<file path="src/rtl/datamem_arbiter.sv">
// datamem_arbiter: round-robin two-port front end for a single-port sync-read word memory,
// expanding partial-byte stores into a read-modify-write pair.
module datamem_arbiter #(
  parameter int ADDR_W = 12,
  parameter int DATA_W = 32
) (
  input  logic                clk_70_mhz,
  input  logic                rst_n,
  input  logic                p0_req,
  input  logic                p0_we,
  input  logic [ADDR_W-1:0]   p0_addr,
  input  logic [DATA_W-1:0]   p0_wdata,
  input  logic [DATA_W/8-1:0] p0_be,
  output logic                p0_gnt,
  output logic                p0_rvalid,
  output logic                p0_wack,
  input  logic                p1_req,
  input  logic                p1_we,
  input  logic [ADDR_W-1:0]   p1_addr,
  input  logic [DATA_W-1:0]   p1_wdata,
  input  logic [DATA_W/8-1:0] p1_be,
  output logic                p1_gnt,
  output logic                p1_rvalid,
  output logic                p1_wack,
  output logic [DATA_W-1:0]   rdata,
  output logic                busy,
  output logic [ADDR_W-1:0]   mem_addr,
  output logic [DATA_W-1:0]   mem_wdata,
  output logic                mem_we,
  input  logic [DATA_W-1:0]   mem_rdata
);
  localparam int BE_W = DATA_W / 8;
  typedef enum logic [2:0] {IDLE, READ, RESP, WRITE, RMW_WR} state_t;
  state_t            r_state;
  logic              r_ptr, r_port, r_rmw;
  logic [BE_W-1:0]   r_be;
  logic [DATA_W-1:0] r_wdata, r_mem_wdata, w_merge, w_wdata;
  logic [ADDR_W-1:0] r_mem_addr, w_addr;
  logic [BE_W-1:0]   w_be;
  logic              w_idle, w_go, w_sel, w_we, w_zero, w_full, w_zwack, w_wr, w_resp;
  // grant is gated by rst_n so every output reads 0 while reset is held
  assign w_idle  = rst_n && r_state == IDLE;
  assign w_sel   = (p0_req && p1_req) ? r_ptr : p1_req;
  assign w_go    = w_idle && (p0_req || p1_req);
  assign w_we    = w_sel ? p1_we : p0_we;
  assign w_addr  = w_sel ? p1_addr : p0_addr;
  assign w_wdata = w_sel ? p1_wdata : p0_wdata;
  assign w_be    = w_sel ? p1_be : p0_be;
  assign w_zero  = ~|w_be;
  assign w_full  = &w_be;
  assign w_zwack = w_go && w_we && w_zero;
  assign w_wr    = r_state == WRITE || r_state == RMW_WR;
  assign w_resp  = r_state == RESP;
  always_comb begin
    w_merge = mem_rdata;
    for (int k = 0; k < BE_W; k++)
      if (r_be[k]) w_merge[8*k +: 8] = r_wdata[8*k +: 8];
  end
  assign p0_gnt    = w_go && !w_sel;
  assign p1_gnt    = w_go && w_sel;
  assign p0_wack   = (w_zwack && !w_sel) || (w_wr && !r_port);
  assign p1_wack   = (w_zwack && w_sel) || (w_wr && r_port);
  assign p0_rvalid = w_resp && !r_port;
  assign p1_rvalid = w_resp && r_port;
  assign rdata     = w_resp ? mem_rdata : '0;
  assign busy      = r_state != IDLE;
  assign mem_we    = w_wr;
  assign mem_addr  = r_mem_addr;
  assign mem_wdata = r_state == RMW_WR ? w_merge : r_mem_wdata;
  always_ff @(posedge clk_70_mhz or negedge rst_n) begin
    if (!rst_n) begin
      r_state     <= IDLE;
      r_ptr       <= 1'b0;
      r_port      <= 1'b0;
      r_rmw       <= 1'b0;
      r_be        <= '0;
      r_wdata     <= '0;
      r_mem_addr  <= '0;
      r_mem_wdata <= '0;
    end else begin
      case (r_state)
        IDLE: if (w_go) begin
          r_ptr   <= !w_sel;
          r_port  <= w_sel;
          r_rmw   <= w_we;
          r_be    <= w_be;
          r_wdata <= w_wdata;
          if (!(w_we && w_zero)) r_mem_addr <= w_addr;
          if (w_we && w_full) begin
            r_mem_wdata <= w_wdata;
            r_state     <= WRITE;
          end else if (!(w_we && w_zero)) r_state <= READ;
        end
        READ:    r_state <= r_rmw ? RMW_WR : RESP;
        RMW_WR: begin
          r_mem_wdata <= w_merge;
          r_state     <= IDLE;
        end
        default: r_state <= IDLE;
      endcase
    end
  end
endmodule
</file>
<file path="config.mk">
export PLATFORM = ihp-sg13g2
export DESIGN_NAME = datamem_arbiter
export DESIGN_NICKNAME = d
export VERILOG_FILES = /design/src/rtl/datamem_arbiter.sv
export SDC_FILE = /design/constraint.sdc
export NUM_CORES = 1
export LEC_CHECK = 0
export ABC_AREA = 1
export BUFFER_PORTS_ARGS = -buffer_cell sg13g2_buf_4
export CORE_MARGIN = 20
export CORE_UTILIZATION = 57
export CTS_BUF_LIST = sg13g2_buf_4
export DETAILED_ROUTE_END_ITERATION = 8
export PLACE_DENSITY = 0.89
export SLEW_MARGIN = 5
export SYNTH_ARGS = -nofsm -noshare
export SYNTH_HDL_FRONTEND = slang
export SYNTH_SLANG_ARGS = --single-unit
export TNS_END_PERCENT = 1
</file>
<file path="constraint.sdc">
create_clock -name clk_70_mhz -period 3.3 [get_ports clk_70_mhz]
set_input_delay 0.66 -clock clk_70_mhz [delete_from_list [all_inputs] [get_ports clk_70_mhz]]
set_output_delay 0.66 -clock clk_70_mhz [all_outputs]
set_load 0.05 [all_outputs]
</file>
<file path="ihp-sg13g2_excerpts/config.mk">
# Some lines of ihp-sg13g2/config.mk
# A value set with ?= is a default, which the design's own settings replace.
export DONT_USE_CELLS += \
sg13g2_lgcp_1 \
sg13g2_sighold \
sg13g2_slgcp_1 \
sg13g2_dfrbp_2
export CORE_MARGIN ?= 17.5
export PLACE_DENSITY ?= 0.65
export MIN_ROUTING_LAYER    ?= Metal2
export MAX_ROUTING_LAYER    ?= Metal5
</file>
<file path="ihp-sg13g2_excerpts/tech.lef">
# Some lines of ihp-sg13g2/lef/sg13g2_tech.lef
LAYER Metal2
  TYPE ROUTING ;
  DIRECTION VERTICAL ;
  PITCH 0.48 ;
  WIDTH 0.20 ;
END Metal2
LAYER Metal3
  TYPE ROUTING ;
  DIRECTION HORIZONTAL ;
  PITCH 0.42 ;
  WIDTH 0.20 ;
END Metal3
LAYER Metal4
  TYPE ROUTING ;
  DIRECTION VERTICAL ;
  PITCH 0.48 ;
  WIDTH 0.20 ;
END Metal4
LAYER Metal5
  TYPE ROUTING ;
  DIRECTION HORIZONTAL ;
  PITCH 0.42 ;
  WIDTH 0.20 ;
END Metal5
# Some lines of ihp-sg13g2/lef/sg13g2_stdcell.lef
SITE CoreSite
  CLASS CORE ;
  SIZE 0.48 BY 3.78 ;
END CoreSite
</file>
<file path="ihp-sg13g2_excerpts/setRC.tcl">
# Some lines of ihp-sg13g2/setRC.tcl
# kohm/um and pF/um, for estimates until the routed wires are extracted.
set_layer_rc -layer Metal2 -resistance 2.53519E-03 -capacitance 1.69121E-04
set_layer_rc -layer Metal3 -resistance 1.54329E-03 -capacitance 1.82832E-04
set_layer_rc -layer Metal4 -resistance 6.31424E-04 -capacitance 1.66454E-04
set_layer_rc -layer Metal5 -resistance 6.84051E-04 -capacitance 8.57431E-05
set_wire_rc -signal -resistance 2.07259E-03 -capacitance 1.73072E-04
set_wire_rc -clock -resistance 2.48603E-03 -capacitance 1.44812E-04
</file>
<file path="ihp-sg13g2_excerpts/cells.lib">
/* Excerpt of the cell library that the flow read, with its values unchanged. Cells: for some kinds
   of gate, the type with the most instances after synthesis (run 1). It also covers part of the
   worst setup path after layout (run 1). Some of that path's arcs have their delay table, with only
   the index points near the path's slews and loads. Other cells, attributes and tables are omitted.
   */
/* ihp-sg13g2/lib/sg13g2_stdcell_typ_1p20V_25C.lib */
library (sg13g2_stdcell_typ_1p20V_25C) {
  delay_model : table_lookup;
  capacitive_load_unit (1,pf);
  leakage_power_unit : "1pW";
  time_unit : "1ns";
  voltage_unit : "1V";
  input_threshold_pct_fall : 50;
  input_threshold_pct_rise : 50;
  nom_temperature : 25;
  nom_voltage : 1.2;
  output_threshold_pct_fall : 50;
  output_threshold_pct_rise : 50;
  slew_lower_threshold_pct_fall : 20;
  slew_lower_threshold_pct_rise : 20;
  slew_upper_threshold_pct_fall : 80;
  slew_upper_threshold_pct_rise : 80;
  operating_conditions (sg13g2_stdcell_typ_1p20V_25C) {
    process : 1;
    temperature : 25;
    voltage : 1.2;
  }
  lu_table_template (TIMING_DELAY_7x7ds1) {
    variable_1 : input_net_transition;
    variable_2 : total_output_net_capacitance;
  }
  cell (sg13g2_buf_1) {
    area : 7.2576;
    pin (X) {
      direction : "output";
      function : "A";
      timing () {
        related_pin : "A";
        timing_sense : positive_unate;
        timing_type : combinational;
        cell_fall (TIMING_DELAY_7x7ds1) {
          index_1 ("0.0966, 0.174, 0.3294, 0.6408");
          index_2 ("0.0234, 0.039");
          values ( \
            "0.142136, 0.177085", \
            "0.163464, 0.198522", \
            "0.194589, 0.229552", \
            "0.237272, 0.27227" \
          );
        }
      }
    }
    pin (A) {
      direction : "input";
      capacitance : 0.00226339;
    }
  }
  cell (sg13g2_buf_4) {
    area : 14.5152;
    pin (X) {
      direction : "output";
      function : "A";
      timing () {
        related_pin : "A";
        timing_sense : positive_unate;
        timing_type : combinational;
        cell_fall (TIMING_DELAY_7x7ds1) {
          index_1 ("0.0186, 0.0966, 0.174");
          index_2 ("0.001, 0.0936");
          values ( \
            "0.0624446, 0.126646", \
            "0.0998451, 0.165055", \
            "0.124525, 0.191821" \
          );
        }
      }
    }
    pin (A) {
      direction : "input";
      capacitance : 0.00370215;
    }
  }
  cell (sg13g2_dfrbpq_1) {
    area : 48.9888;
    cell_leakage_power : 510.516;
    pin (Q) {
      direction : "output";
      function : "IQ";
    }
    pin (CLK) {
      direction : "input";
      capacitance : 0.00276968;
    }
    pin (D) {
      direction : "input";
      capacitance : 0.00141962;
    }
    pin (RESET_B) {
      direction : "input";
      capacitance : 0.00508666;
    }
    ff (IQ,IQN) {
      clear : "RESET_B'";
      clocked_on : "CLK";
      next_state : "D";
    }
  }
  cell (sg13g2_inv_1) {
    area : 5.4432;
    cell_leakage_power : 63.0032;
    pin (Y) {
      direction : "output";
      function : "!(A)";
    }
    pin (A) {
      direction : "input";
      capacitance : 0.00286745;
    }
  }
  cell (sg13g2_nand2_1) {
    area : 7.2576;
    cell_leakage_power : 81.2456;
    pin (Y) {
      direction : "output";
      function : "!(A*B)";
    }
    pin (A) {
      direction : "input";
      capacitance : 0.00288593;
    }
    pin (B) {
      direction : "input";
      capacitance : 0.00297812;
    }
  }
  cell (sg13g2_nand2_2) {
    area : 10.8864;
    pin (Y) {
      direction : "output";
      function : "!(A*B)";
      timing () {
        related_pin : "A";
        timing_sense : negative_unate;
        timing_type : combinational;
        cell_rise (TIMING_DELAY_7x7ds1) {
          index_1 ("0.0966, 0.174");
          index_2 ("0.001, 0.0468");
          values ( \
            "0.0389719, 0.129352", \
            "0.0479238, 0.162963" \
          );
        }
      }
      timing () {
        related_pin : "B";
        timing_sense : negative_unate;
        timing_type : combinational;
        cell_rise (TIMING_DELAY_7x7ds1) {
          index_1 ("0.0186, 0.0966");
          index_2 ("0.001, 0.0468, 0.078");
          values ( \
            "0.0246127, 0.0903247, 0.133784", \
            "0.0487727, 0.133504, 0.17829" \
          );
        }
      }
    }
    pin (A) {
      direction : "input";
      capacitance : 0.00559162;
    }
    pin (B) {
      direction : "input";
      capacitance : 0.00571313;
    }
  }
  cell (sg13g2_nand3_1) {
    area : 9.072;
    pin (Y) {
      direction : "output";
      function : "!(A*B*C)";
      timing () {
        related_pin : "C";
        timing_sense : negative_unate;
        timing_type : combinational;
        cell_fall (TIMING_DELAY_7x7ds1) {
          index_1 ("0.0186, 0.0966");
          index_2 ("0.039, 0.0648, 0.108");
          values ( \
            "0.285443, 0.439264, 0.696317", \
            "0.317191, 0.471129, 0.728545" \
          );
        }
      }
    }
    pin (A) {
      direction : "input";
      capacitance : 0.00287977;
    }
    pin (B) {
      direction : "input";
      capacitance : 0.00300949;
    }
    pin (C) {
      direction : "input";
      capacitance : 0.00297917;
    }
  }
  cell (sg13g2_nor2_1) {
    area : 7.2576;
    pin (Y) {
      direction : "output";
      function : "!(A+B)";
      timing () {
        related_pin : "B";
        timing_sense : negative_unate;
        timing_type : combinational;
        cell_rise (TIMING_DELAY_7x7ds1) {
          index_1 ("0.0186, 0.0966, 0.174");
          index_2 ("0.001, 0.0234");
          values ( \
            "0.0354437, 0.167884", \
            "0.0583183, 0.203188", \
            "0.0706742, 0.236449" \
          );
        }
      }
    }
    pin (A) {
      direction : "input";
      capacitance : 0.00304068;
    }
    pin (B) {
      direction : "input";
      capacitance : 0.00291906;
    }
  }
  cell (sg13g2_o21ai_1) {
    area : 9.072;
    cell_leakage_power : 126.64;
    pin (Y) {
      direction : "output";
      function : "!((A1+A2)*B1)";
      timing () {
        related_pin : "A2";
        timing_sense : negative_unate;
        timing_type : combinational;
        cell_rise (TIMING_DELAY_7x7ds1) {
          index_1 ("0.0966, 0.174");
          index_2 ("0.001, 0.0234");
          values ( \
            "0.0878974, 0.251992", \
            "0.108542, 0.286795" \
          );
        }
      }
    }
    pin (A1) {
      direction : "input";
      capacitance : 0.00337155;
    }
    pin (A2) {
      direction : "input";
      capacitance : 0.0033406;
    }
    pin (B1) {
      direction : "input";
      capacitance : 0.00320963;
    }
  }
}
</file>
Yosys cells after proc, flatten, opt, wreduce, memory -nomap -nowiden. Cells that the tools add are included.

Output and inout bits: 84. Word-level logic and storage cells: 66. Bits in registers: 86.

Eq/ne operators: 7. Multiplexer cells: 19. Reductions and logical operators: 31. Bitwise logic cells: 1.

Operators by type and width (count): $mux 32 (5); $pmux 32 s2 (1); $mux 8 (4); $logic_and 1x1->1 (15); $mux 12 (1); $mux 3 (4); $eq 3x2->1 const B (2); $pmux 3 s2 (1); $reduce_and 3->1 (2); $logic_or 1x1->1 (4); $mux 4 (1); $reduce_and 2->1 (2); $reduce_and 4->1 (1); $reduce_or 4->1 (1); $eq 3x1->1 const B (1); $eq 3x3->1 const B (1); $logic_not 1->1 (3); $logic_not 3->1 (1); $ne 3x2->1 const B (1); $reduce_bool 3->1 (1); $mux 1 (2); $ne 2x1->1 const B (1); $ne 2x2->1 const B (1); $reduce_bool 2->1 (1); $not 1->1 (1).

Logic depth before layout (Yosys ltp). Gate-level depths: netlist (run 1).

Depth in word-level cells: 10. Depth in mapped cells: 13. Mapped depth without buffers: 11.

Worst setup path after synthesis (run 1). Ideal clock, no wire load.

Kind: input port to output port. From: input port rst_n. To: output port p0_wack. Buffers on the path: 1. Setup slack: 806 ps. Arrival time: 1834 ps. Data required time: 2640 ps. Stages on the path: 7. Cell sequence: nand2_1 a21oi_1 buf_2 inv_1 nor2_1 inv_1 o21ai_1.

Longest elaborated chain between the ends: 6.

RTL lines: from (decl) (line 8) `input logic rst_n,`; $logic_and 1x1->1 (line 42) `assign w_idle = rst_n && r_state == IDLE;`; $logic_and 1x1->1 (line 44) `assign w_go = w_idle && (p0_req || p1_req);`; $logic_and 1x1->1 (2 in a row) (line 51) `assign w_zwack = w_go && w_we && w_zero;`; $logic_and 1x1->1 (line 61) `assign p0_wack = (w_zwack && !w_sel) || (w_wr && !r_port);`; $logic_or 1x1->1 (line 61); to (decl) (line 16) `output logic p0_wack,`.

Every way passes these cells.

Worst setup path after layout (run 1).
From: input port p0_req. To: output port p0_wack.

Longest elaborated chain between the ends: 8. Elaborated cells between the ends (all ways): 13. Classes of those cells: 3 x mux; 10 x reduce/logical.

RTL lines: from (decl) (line 9) `input logic p0_req,`; $logic_and 1x1->1 (line 43) `assign w_sel = (p0_req && p1_req) ? r_ptr : p1_req;`; $mux 1 (line 43); $mux 4 (line 48) `assign w_be = w_sel ? p1_be : p0_be;`; $reduce_or 4->1 (line 49) `assign w_zero = ~|w_be;`; $logic_not 1->1 (line 49); $logic_and 1x1->1 (line 51); $logic_and 1x1->1 (*) (line 61); $logic_or 1x1->1 (*) (line 61).

Mark *: on every way between the ends. The rest lies on a longest branch, timed or not.

Cells and area after synthesis (run 1), for the excerpt's cell types.
Instances and area: nand2_1 (count 170, area of all instances 1233.8 sq um); o21ai_1 (count 135, area of all instances 1224.7 sq um); dfrbpq_1 (count 86, area of all instances 4213.0 sq um); inv_1 (count 76, area of all instances 413.7 sq um); nor2_1 (count 72, area of all instances 522.5 sq um); nand3_1 (count 51, area of all instances 462.7 sq um); buf_1 (count 33, area of all instances 239.5 sq um); nand2_2 (count 6, area of all instances 65.3 sq um); buf_4 (count 2, area of all instances 29.0 sq um); other types (13) (count 114, area of all instances 1244.7 sq um); total (count 745, area of all instances 9649.0 sq um).

Cell delays on the worst setup path of the routed design (run 1). Extracted parasitics: loads include the wires, and delays are computed at the effective capacitance, not at the whole load.

Kind: input port to output port. Input arrival: 0.6600 ns.

Arc by arc: buf_4 (timing arc A to X, edge in and out fall to fall, input wire delay 0.0001 ns, slew at the input 0.0002 ns, output load 0.0182 pF, arc delay 0.0654 ns, arrival at the output 0.7256 ns); nand2_2 (timing arc B to Y, edge in and out fall to rise, input wire delay 0.0002 ns, slew at the input 0.0274 ns, output load 0.0169 pF, arc delay 0.0508 ns, arrival at the output 0.7765 ns); nand2_2 (timing arc A to Y, edge in and out rise to fall, input wire delay 0.0001 ns, slew at the input 0.0470 ns, output load 0.0346 pF, arc delay 0.1145 ns, arrival at the output 0.8911 ns); buf_1 (timing arc A to X, edge in and out fall to fall, input wire delay 0.0007 ns, slew at the input 0.1148 ns, output load 0.0329 pF, arc delay 0.1680 ns, arrival at the output 1.0598 ns); nand2_2 (timing arc A to Y, edge in and out fall to rise, input wire delay 0.0004 ns, slew at the input 0.1078 ns, output load 0.0070 pF, arc delay 0.0526 ns, arrival at the output 1.1129 ns); nand2_2 (timing arc B to Y, edge in and out rise to fall, input wire delay 0.0001 ns, slew at the input 0.0407 ns, output load 0.0198 pF, arc delay 0.0826 ns, arrival at the output 1.1956 ns); nor2_1 (timing arc B to Y, edge in and out fall to rise, input wire delay 0.0001 ns, slew at the input 0.0742 ns, output load 0.0048 pF, arc delay 0.0758 ns, arrival at the output 1.2715 ns); nand3_1 (timing arc C to Y, edge in and out rise to fall, input wire delay 0.0000 ns, slew at the input 0.0680 ns, output load 0.0395 pF, arc delay 0.3079 ns, arrival at the output 1.5794 ns); buf_1 (timing arc A to X, edge in and out fall to fall, input wire delay 0.0008 ns, slew at the input 0.3427 ns, output load 0.0339 pF, arc delay 0.2198 ns, arrival at the output 1.8001 ns); o21ai_1 (timing arc A2 to Y, edge in and out fall to rise, input wire delay 0.0000 ns, slew at the input 0.1132 ns, output load 0.0051 pF, arc delay 0.1230 ns, arrival at the output 1.9231 ns); buf_4 (timing arc A to X, edge in and out rise to rise, input wire delay 0.0000 ns, slew at the input 0.0968 ns, output load 0.0570 pF, arc delay 0.1584 ns, arrival at the output 2.0815 ns).

Arrival time: 2.0826 ns. Data required time: 2.6400 ns. Setup slack: 0.5574 ns.

==> run metrics, run 1 <==
cell area after synthesis=9650 um^2; Layout area overhead=36.7%; max capacitance violation total=0; Cells after Synth=roughly 750; FP Rows=33; Syn Nets=879; Metal4 wire length=a little over 700 um; failing checks=max-fanout violations; Non-Filler Instances=a little over 1000; CP Data Arrival Time=between 2 and 2.5 ns; pins over their fanout limit=1; critical path class=in2out; fin. max-slew vios=0; peak supply drop=roughly 0.0051 V; via-per-instance ratio=~5.6; drt first pass iters=4; Post-Route WL=approximately 25 mm; Final period util=0.831; Seq/Total Area, Yosys=0.437; Hold Startpoint=mem_addr[10]; detailed placement HPWL=between 20 and 25 mm; Ys Warns=1; Die Wd=approximately 170 um; final net count=1143; clock buffer depth=2; largest net degree at the start of global routing=17; initial antenna violation count=0; core footprint=16200 um^2; # Taps=0; Metal3 wire length=11.3 mm; R2R Path Start=r_state[1]; Metal2 Routed Length=between 10 and 15 mm; R2R Setup Slk=about 1.3 ns; diode count=0; via count=5675; Final Core Density=0.816; RSZ-0062 raised after global routing=no; die height=170 um; PortBufs=approximately 220; ys flop type=dfrbpq_1; CTS buffer count=17; Worst Setup SP=p0_req; first-pass GRT wire length=a little under 40 mm; Power Density=370 nW/um^2; CTS tree=done; antenna-violating nets left=0; RePlAce Congestion=0.613; leakage=a little under 300 nW; Worst R2R End=r_wdata[20]; worst-path maximum fanout=8; status=finished, violations left; DP Cell Count=slightly below 1000; GRT Overall Usage=0.117; crit path launch type=input pin; Clock Pin Slew Worst Setup and Hold Paths=around 0.050 ns; Post-CTS Resized=0; die area=~29000 um^2; HP Class=reg2reg; Final Skew=approximately 0.0063 ns; vias in the first global route=approximately 5700; footprint of the multi-input gates=4500 um^2; FMAX=between 300 and 400 MHz; most common cell after layout, fill and taps aside=buf_4; Worst Tran Pin Value=approximately 0.40 ns; setup total negative slack=0 ns; synth unique cells=22; Worst EP required=2.64 ns; Skew-Pair Late Insertion Delay=about 0.28 ns; Hold Vio Cnt, Final=0; 1st-iter DRT viols=239; Seq. cell area=around 4200 um^2; slew margin rel.=0.839; CTS Sinks=86; synthesized flop and latch total=86; fillcell total=between 600 and 700; R2R depth=10; drt drc=0; share of layout cells above drive strength 1=0.240; clk root buf=buf_4; average wire per standard cell=about 25 um; Final Setup Violations=0; crit path to=p0_wack; Setup crit end kind=primary output; Tmin final=around 2.7 ns; grt ovf=0; Ports=218; H-tree Lvls=4; setup repair bufs after CTS=0; Avg Cell Area, Syn=approximately 13 um^2; cts hold-fix bufs=0; commonest non-fill, non-tap cells in the layout=buf_4 (234), nand2_1 (170), o21ai_1 (135), inv_1 (86), dfrbpq_1 (86); Initial Util=0.597
sequential cells by signal, indices dropped and copies added (netlist names):
register and flops:
mem_addr 12, r_ptr 1, r_state 3, r_be 4
r_wdata 32, r_rmw 1, r_port 1, r_mem_wdata 32
worst min path at each step:
| stage | end | slack, ns | depth (start not counted) |
|---|---|---|---|
| finish | mem_addr[10] | 0.30 | 2 |
| global route | r_state[2] | 0.31 | 1 |
| CTS | r_state[2] | 0.30 | 1 |
| detailed placement | r_state[2] | 0.29 | 1 |
| global placement | r_state[2] | 0.27 | 1 |
| floorplan | r_state[2] | 0.26 | 1 |
critical path, stage by stage:
cell and delay [ns]:
buf_4 0.07, nand2_2 0.05, nand2_2 0.11, buf_1 0.17
nand2_2 0.05, nand2_2 0.08, nor2_1 0.08, nand3_1 0.31
buf_1 0.22, o21ai_1 0.12, buf_4 0.16
through the flow:
stage                     setup WS (ns)  cell area, um^2  total power (W)  hold slack, ns
after floorplan                   0.806             9650          0.00364           0.260
after global placement            0.721            12900          0.00436           0.266
after detailed placement          0.581            12900          0.00444           0.285
after CTS                         0.581            13200          0.00488           0.299
after global routing              0.424            13200          0.00512           0.313
final                             0.557            13200          0.00488           0.299
synthesized netlist by cell type (2+ instances only):
cell	count	area (um^2)
nand2_1	170	1230
nor2_1	72	523
o21ai_1	135	1220
buf_4	2	29.0
mux2_1	15	272
nand3_1	51	463
inv_1	76	414
buf_1	33	240
nor3_1	3	27.2
nand2b_1	32	290
buf_2	16	145
dfrbpq_1	86	4210
nand2_2	6	65.3
nor2b_1	2	18.1
buf_8	4	94.3
a21oi_1	36	327
cells by family after synthesis:
kind of cell,share of synthesized area
AO/OA/AOI/OAI,0.162
buffers and inverters,0.0974
flip-flops,0.437
multiplexers,0.0282
AND/OR/NAND/NOR,0.275
per-layer routing:
layer   part of all wire  global-route usage
Metal4             0.028             0.00286
Metal2              0.52               0.294
Metal3              0.45               0.185
Metal5           0.00028                   0
final cells by class:
type | count | share of cell area
multi-input cells | 526 | 0.341
flip-flops and latches | 86 | 0.319
repair buffers | 300 | 0.284
inverters | 78 | 0.0327
clock buffers | 17 | 0.0187
clock inverters | 10 | 0.00413
power breakdown:
group | switching [W] | internal, W
logic | 0.00139 | 0.000815
clock network | 0.000240 | 0.000197
registers | 0.000182 | 0.00205
No activity file was read; power rests on OpenSTA's default activity.
==> run 2, diff against run 1 <==
--- a/config.mk
+++ b/config.mk
@@ -8,10 +8,10 @@
 export ABC_AREA = 1
 export BUFFER_PORTS_ARGS = -buffer_cell sg13g2_buf_4
 export CORE_MARGIN = 20
-export CORE_UTILIZATION = 57
+export CORE_UTILIZATION = 47
 export CTS_BUF_LIST = sg13g2_buf_4
 export DETAILED_ROUTE_END_ITERATION = 8
-export PLACE_DENSITY = 0.89
+export PLACE_DENSITY = 0.78
 export SLEW_MARGIN = 5
 export SYNTH_ARGS = -nofsm -noshare
 export SYNTH_HDL_FRONTEND = slang
==> constraint.sdc (replaced) <==
create_clock -name clk_70_mhz -period 2.4 [get_ports clk_70_mhz]
set_input_delay 0.48 -clock clk_70_mhz [delete_from_list [all_inputs] [get_ports clk_70_mhz]]
set_output_delay 0.48 -clock clk_70_mhz [all_outputs]
set_load 0.05 [all_outputs]
==> run metrics, run 2 (same netlist as run 1, synthesis figures left out) <==
status=finished, violations left; failing checks=max-fanout violations; Final Skew=slightly above 0.008 ns; CTS buffer count=17; 1st-iter DRT viols=around 290; detailed placement HPWL=~21 mm; leakage=520 nW; Post-Route WL=~25 mm; clock power share=0.091; internal power=0.00422 W; NetSw=0.00244 W; Die Wd=~180 um; pins over their fanout limit=1; slew margin rel.=0.907; Skew-Pair Late Insertion Delay=around 0.3 ns; Reg power frac=0.460; Final Core Density=0.662; worst-path maximum fanout=8; Layout area overhead=37.2%; crit path launch type=register; Final period util=0.877; Final Setup Violations=0; initial antenna violation count=0; Worst EP required=roughly 1.9 ns; PortBufs=217; vias in the first global route=just under 6000; H-tree Lvls=4; FP Rows=37; FMAX=~480 MHz; cts hold-fix bufs=0; RePlAce Congestion=roughly 0.61; average wire per standard cell=about 24 um; diode count=0; CTS Sinks=86; Ports=between 200 and 250; Hold Vio Cnt, Final=0; clock buffer depth=2; DP Area=between 10000 and 15000 um^2; # Taps=0; first-pass GRT wire length=37.9 mm; CTS tree=done; largest net degree at the start of global routing=17; die area=approximately 34000 um^2; share of layout cells above drive strength 1=0.243; critical path class=reg2out; via count=~5600; Hold Startpoint=r_rmw; most common cell after layout, fill and taps aside=buf_4; grt ovf=0; Clock Pin Slew Worst Setup and Hold Paths=about 0.04 ns; GRT Overall Usage=0.0985; commonest non-fill, non-tap cells in the layout=buf_4 (234), nand2_1 (170), o21ai_1 (135), inv_1 (86), dfrbpq_1 (86); Design Power=about 0.0067 W; core footprint=20000 um^2; max capacitance violation total=0; R2R depth=11; via-per-instance ratio=roughly 5.5; Tmin final=2.10 ns; Setup crit end kind=primary output; Worst Tran Pin Value=around 0.23 ns; die height=around 180 um; Power Density=between 500 and 600 nW/um^2; drt first pass iters=4; RSZ-0062 raised after global routing=no; design area=roughly 13000 um^2; CP Data Arrival Time=between 1.5 and 2 ns; hold path endpoint=r_state[2]; drt drc=0; Switching Fraction=0.366; final net count=about 1100; combinational power share=0.449; R2R Setup Slk=0.79 ns; Worst R2R End=r_mem_wdata[6]; setup total negative slack=0 ns; Hold Crit Depth=1; HP Class=reg2reg; R2R Path Start=r_ptr; fin. max-slew vios=0; clk root buf=buf_4; setup repair bufs after CTS=0; Post-CTS Resized=0; antenna-violating nets left=0; peak supply drop=approximately 0.011 V; Initial Util=0.482
[run 2: cell count changes in the layout (fill, tap and decap cells not counted), sizes merged]
cell | previous run | this run
buf | 317 | 322
[run 2: power by group through the flow]
stage	logic, W	registers (W)	clock network, W
after detailed placement	0.00300	0.00309	0
after global placement	0.00296	0.00308	0
final	0.00299	0.00306	0.000604
after floorplan	0.00185	0.00315	0
after CTS	0.00301	0.00307	0.000617
after global routing	0.00325	0.00311	0.000675
[run 2: worst max-delay path by stage]
| stage | start | endpoint | slack, ns | cells after the start |
|---|---|---|---|---|
| 6_report | r_state[2] | mem_wdata[11] | 0.30 | 8 |
| 5_1_grt | r_state[2] | mem_wdata[10] | 0.08 | 8 |
| 4_1_cts | r_state[2] | mem_wdata[11] | 0.28 | 8 |
| 3_5_place_dp | p0_req | r_mem_wdata[9] | 0.47 | 12 |
| 3_3_place_gp | p0_req | r_mem_wdata[9] | 0.52 | 12 |
| 2_1_floorplan | rst_n | p0_wack | 0.27 | 7 |
[run 2: through the flow]
stage / hold WS (ns) / instances / setup WS, ns
after floorplan: 0.260 / 745 / 0.266
after global placement: 0.265 / 995 / 0.518
after detailed placement: 0.265 / 995 / 0.467
after CTS: 0.278 / 1022 / 0.278
after global routing: 0.289 / 1022 / 0.0755
final: 0.275 / 1022 / 0.296
[run 2: routing by layer]
| layer | GRT usage | wire [um] | vias up |
|---|---|---|---|
| Metal1 | - | - | 2994 |
| Metal2 | 0.244 | 13300 | 2524 |
| Metal3 | 0.159 | 11000 | 57 |
| Metal4 | 0 | 257 | 0 |
| Metal5 | 0 | 0 | - |
[run 2: cell type report]
| type | instances | area [um^2] |
|---|---|---|
| fill | 1063 | 6770 |
| multi-input combinational | 526 | 4500 |
| sequential | 86 | 4210 |
| timing repair buffer | 305 | 3800 |
| clock buffer | 17 | 247 |
| inverter | 78 | 432 |
| clock inverter | 10 | 54.4 |
[run 2: worst max-delay path, stage by stage (launching register included)]
cell,delay (ns)
dfrbpq_1,0.21
inv_1,0.06
nor3_1,0.18
buf_2,0.18
buf_2,0.16
buf_1,0.18
nand2_1,0.10
o21ai_1,0.08
buf_4,0.18
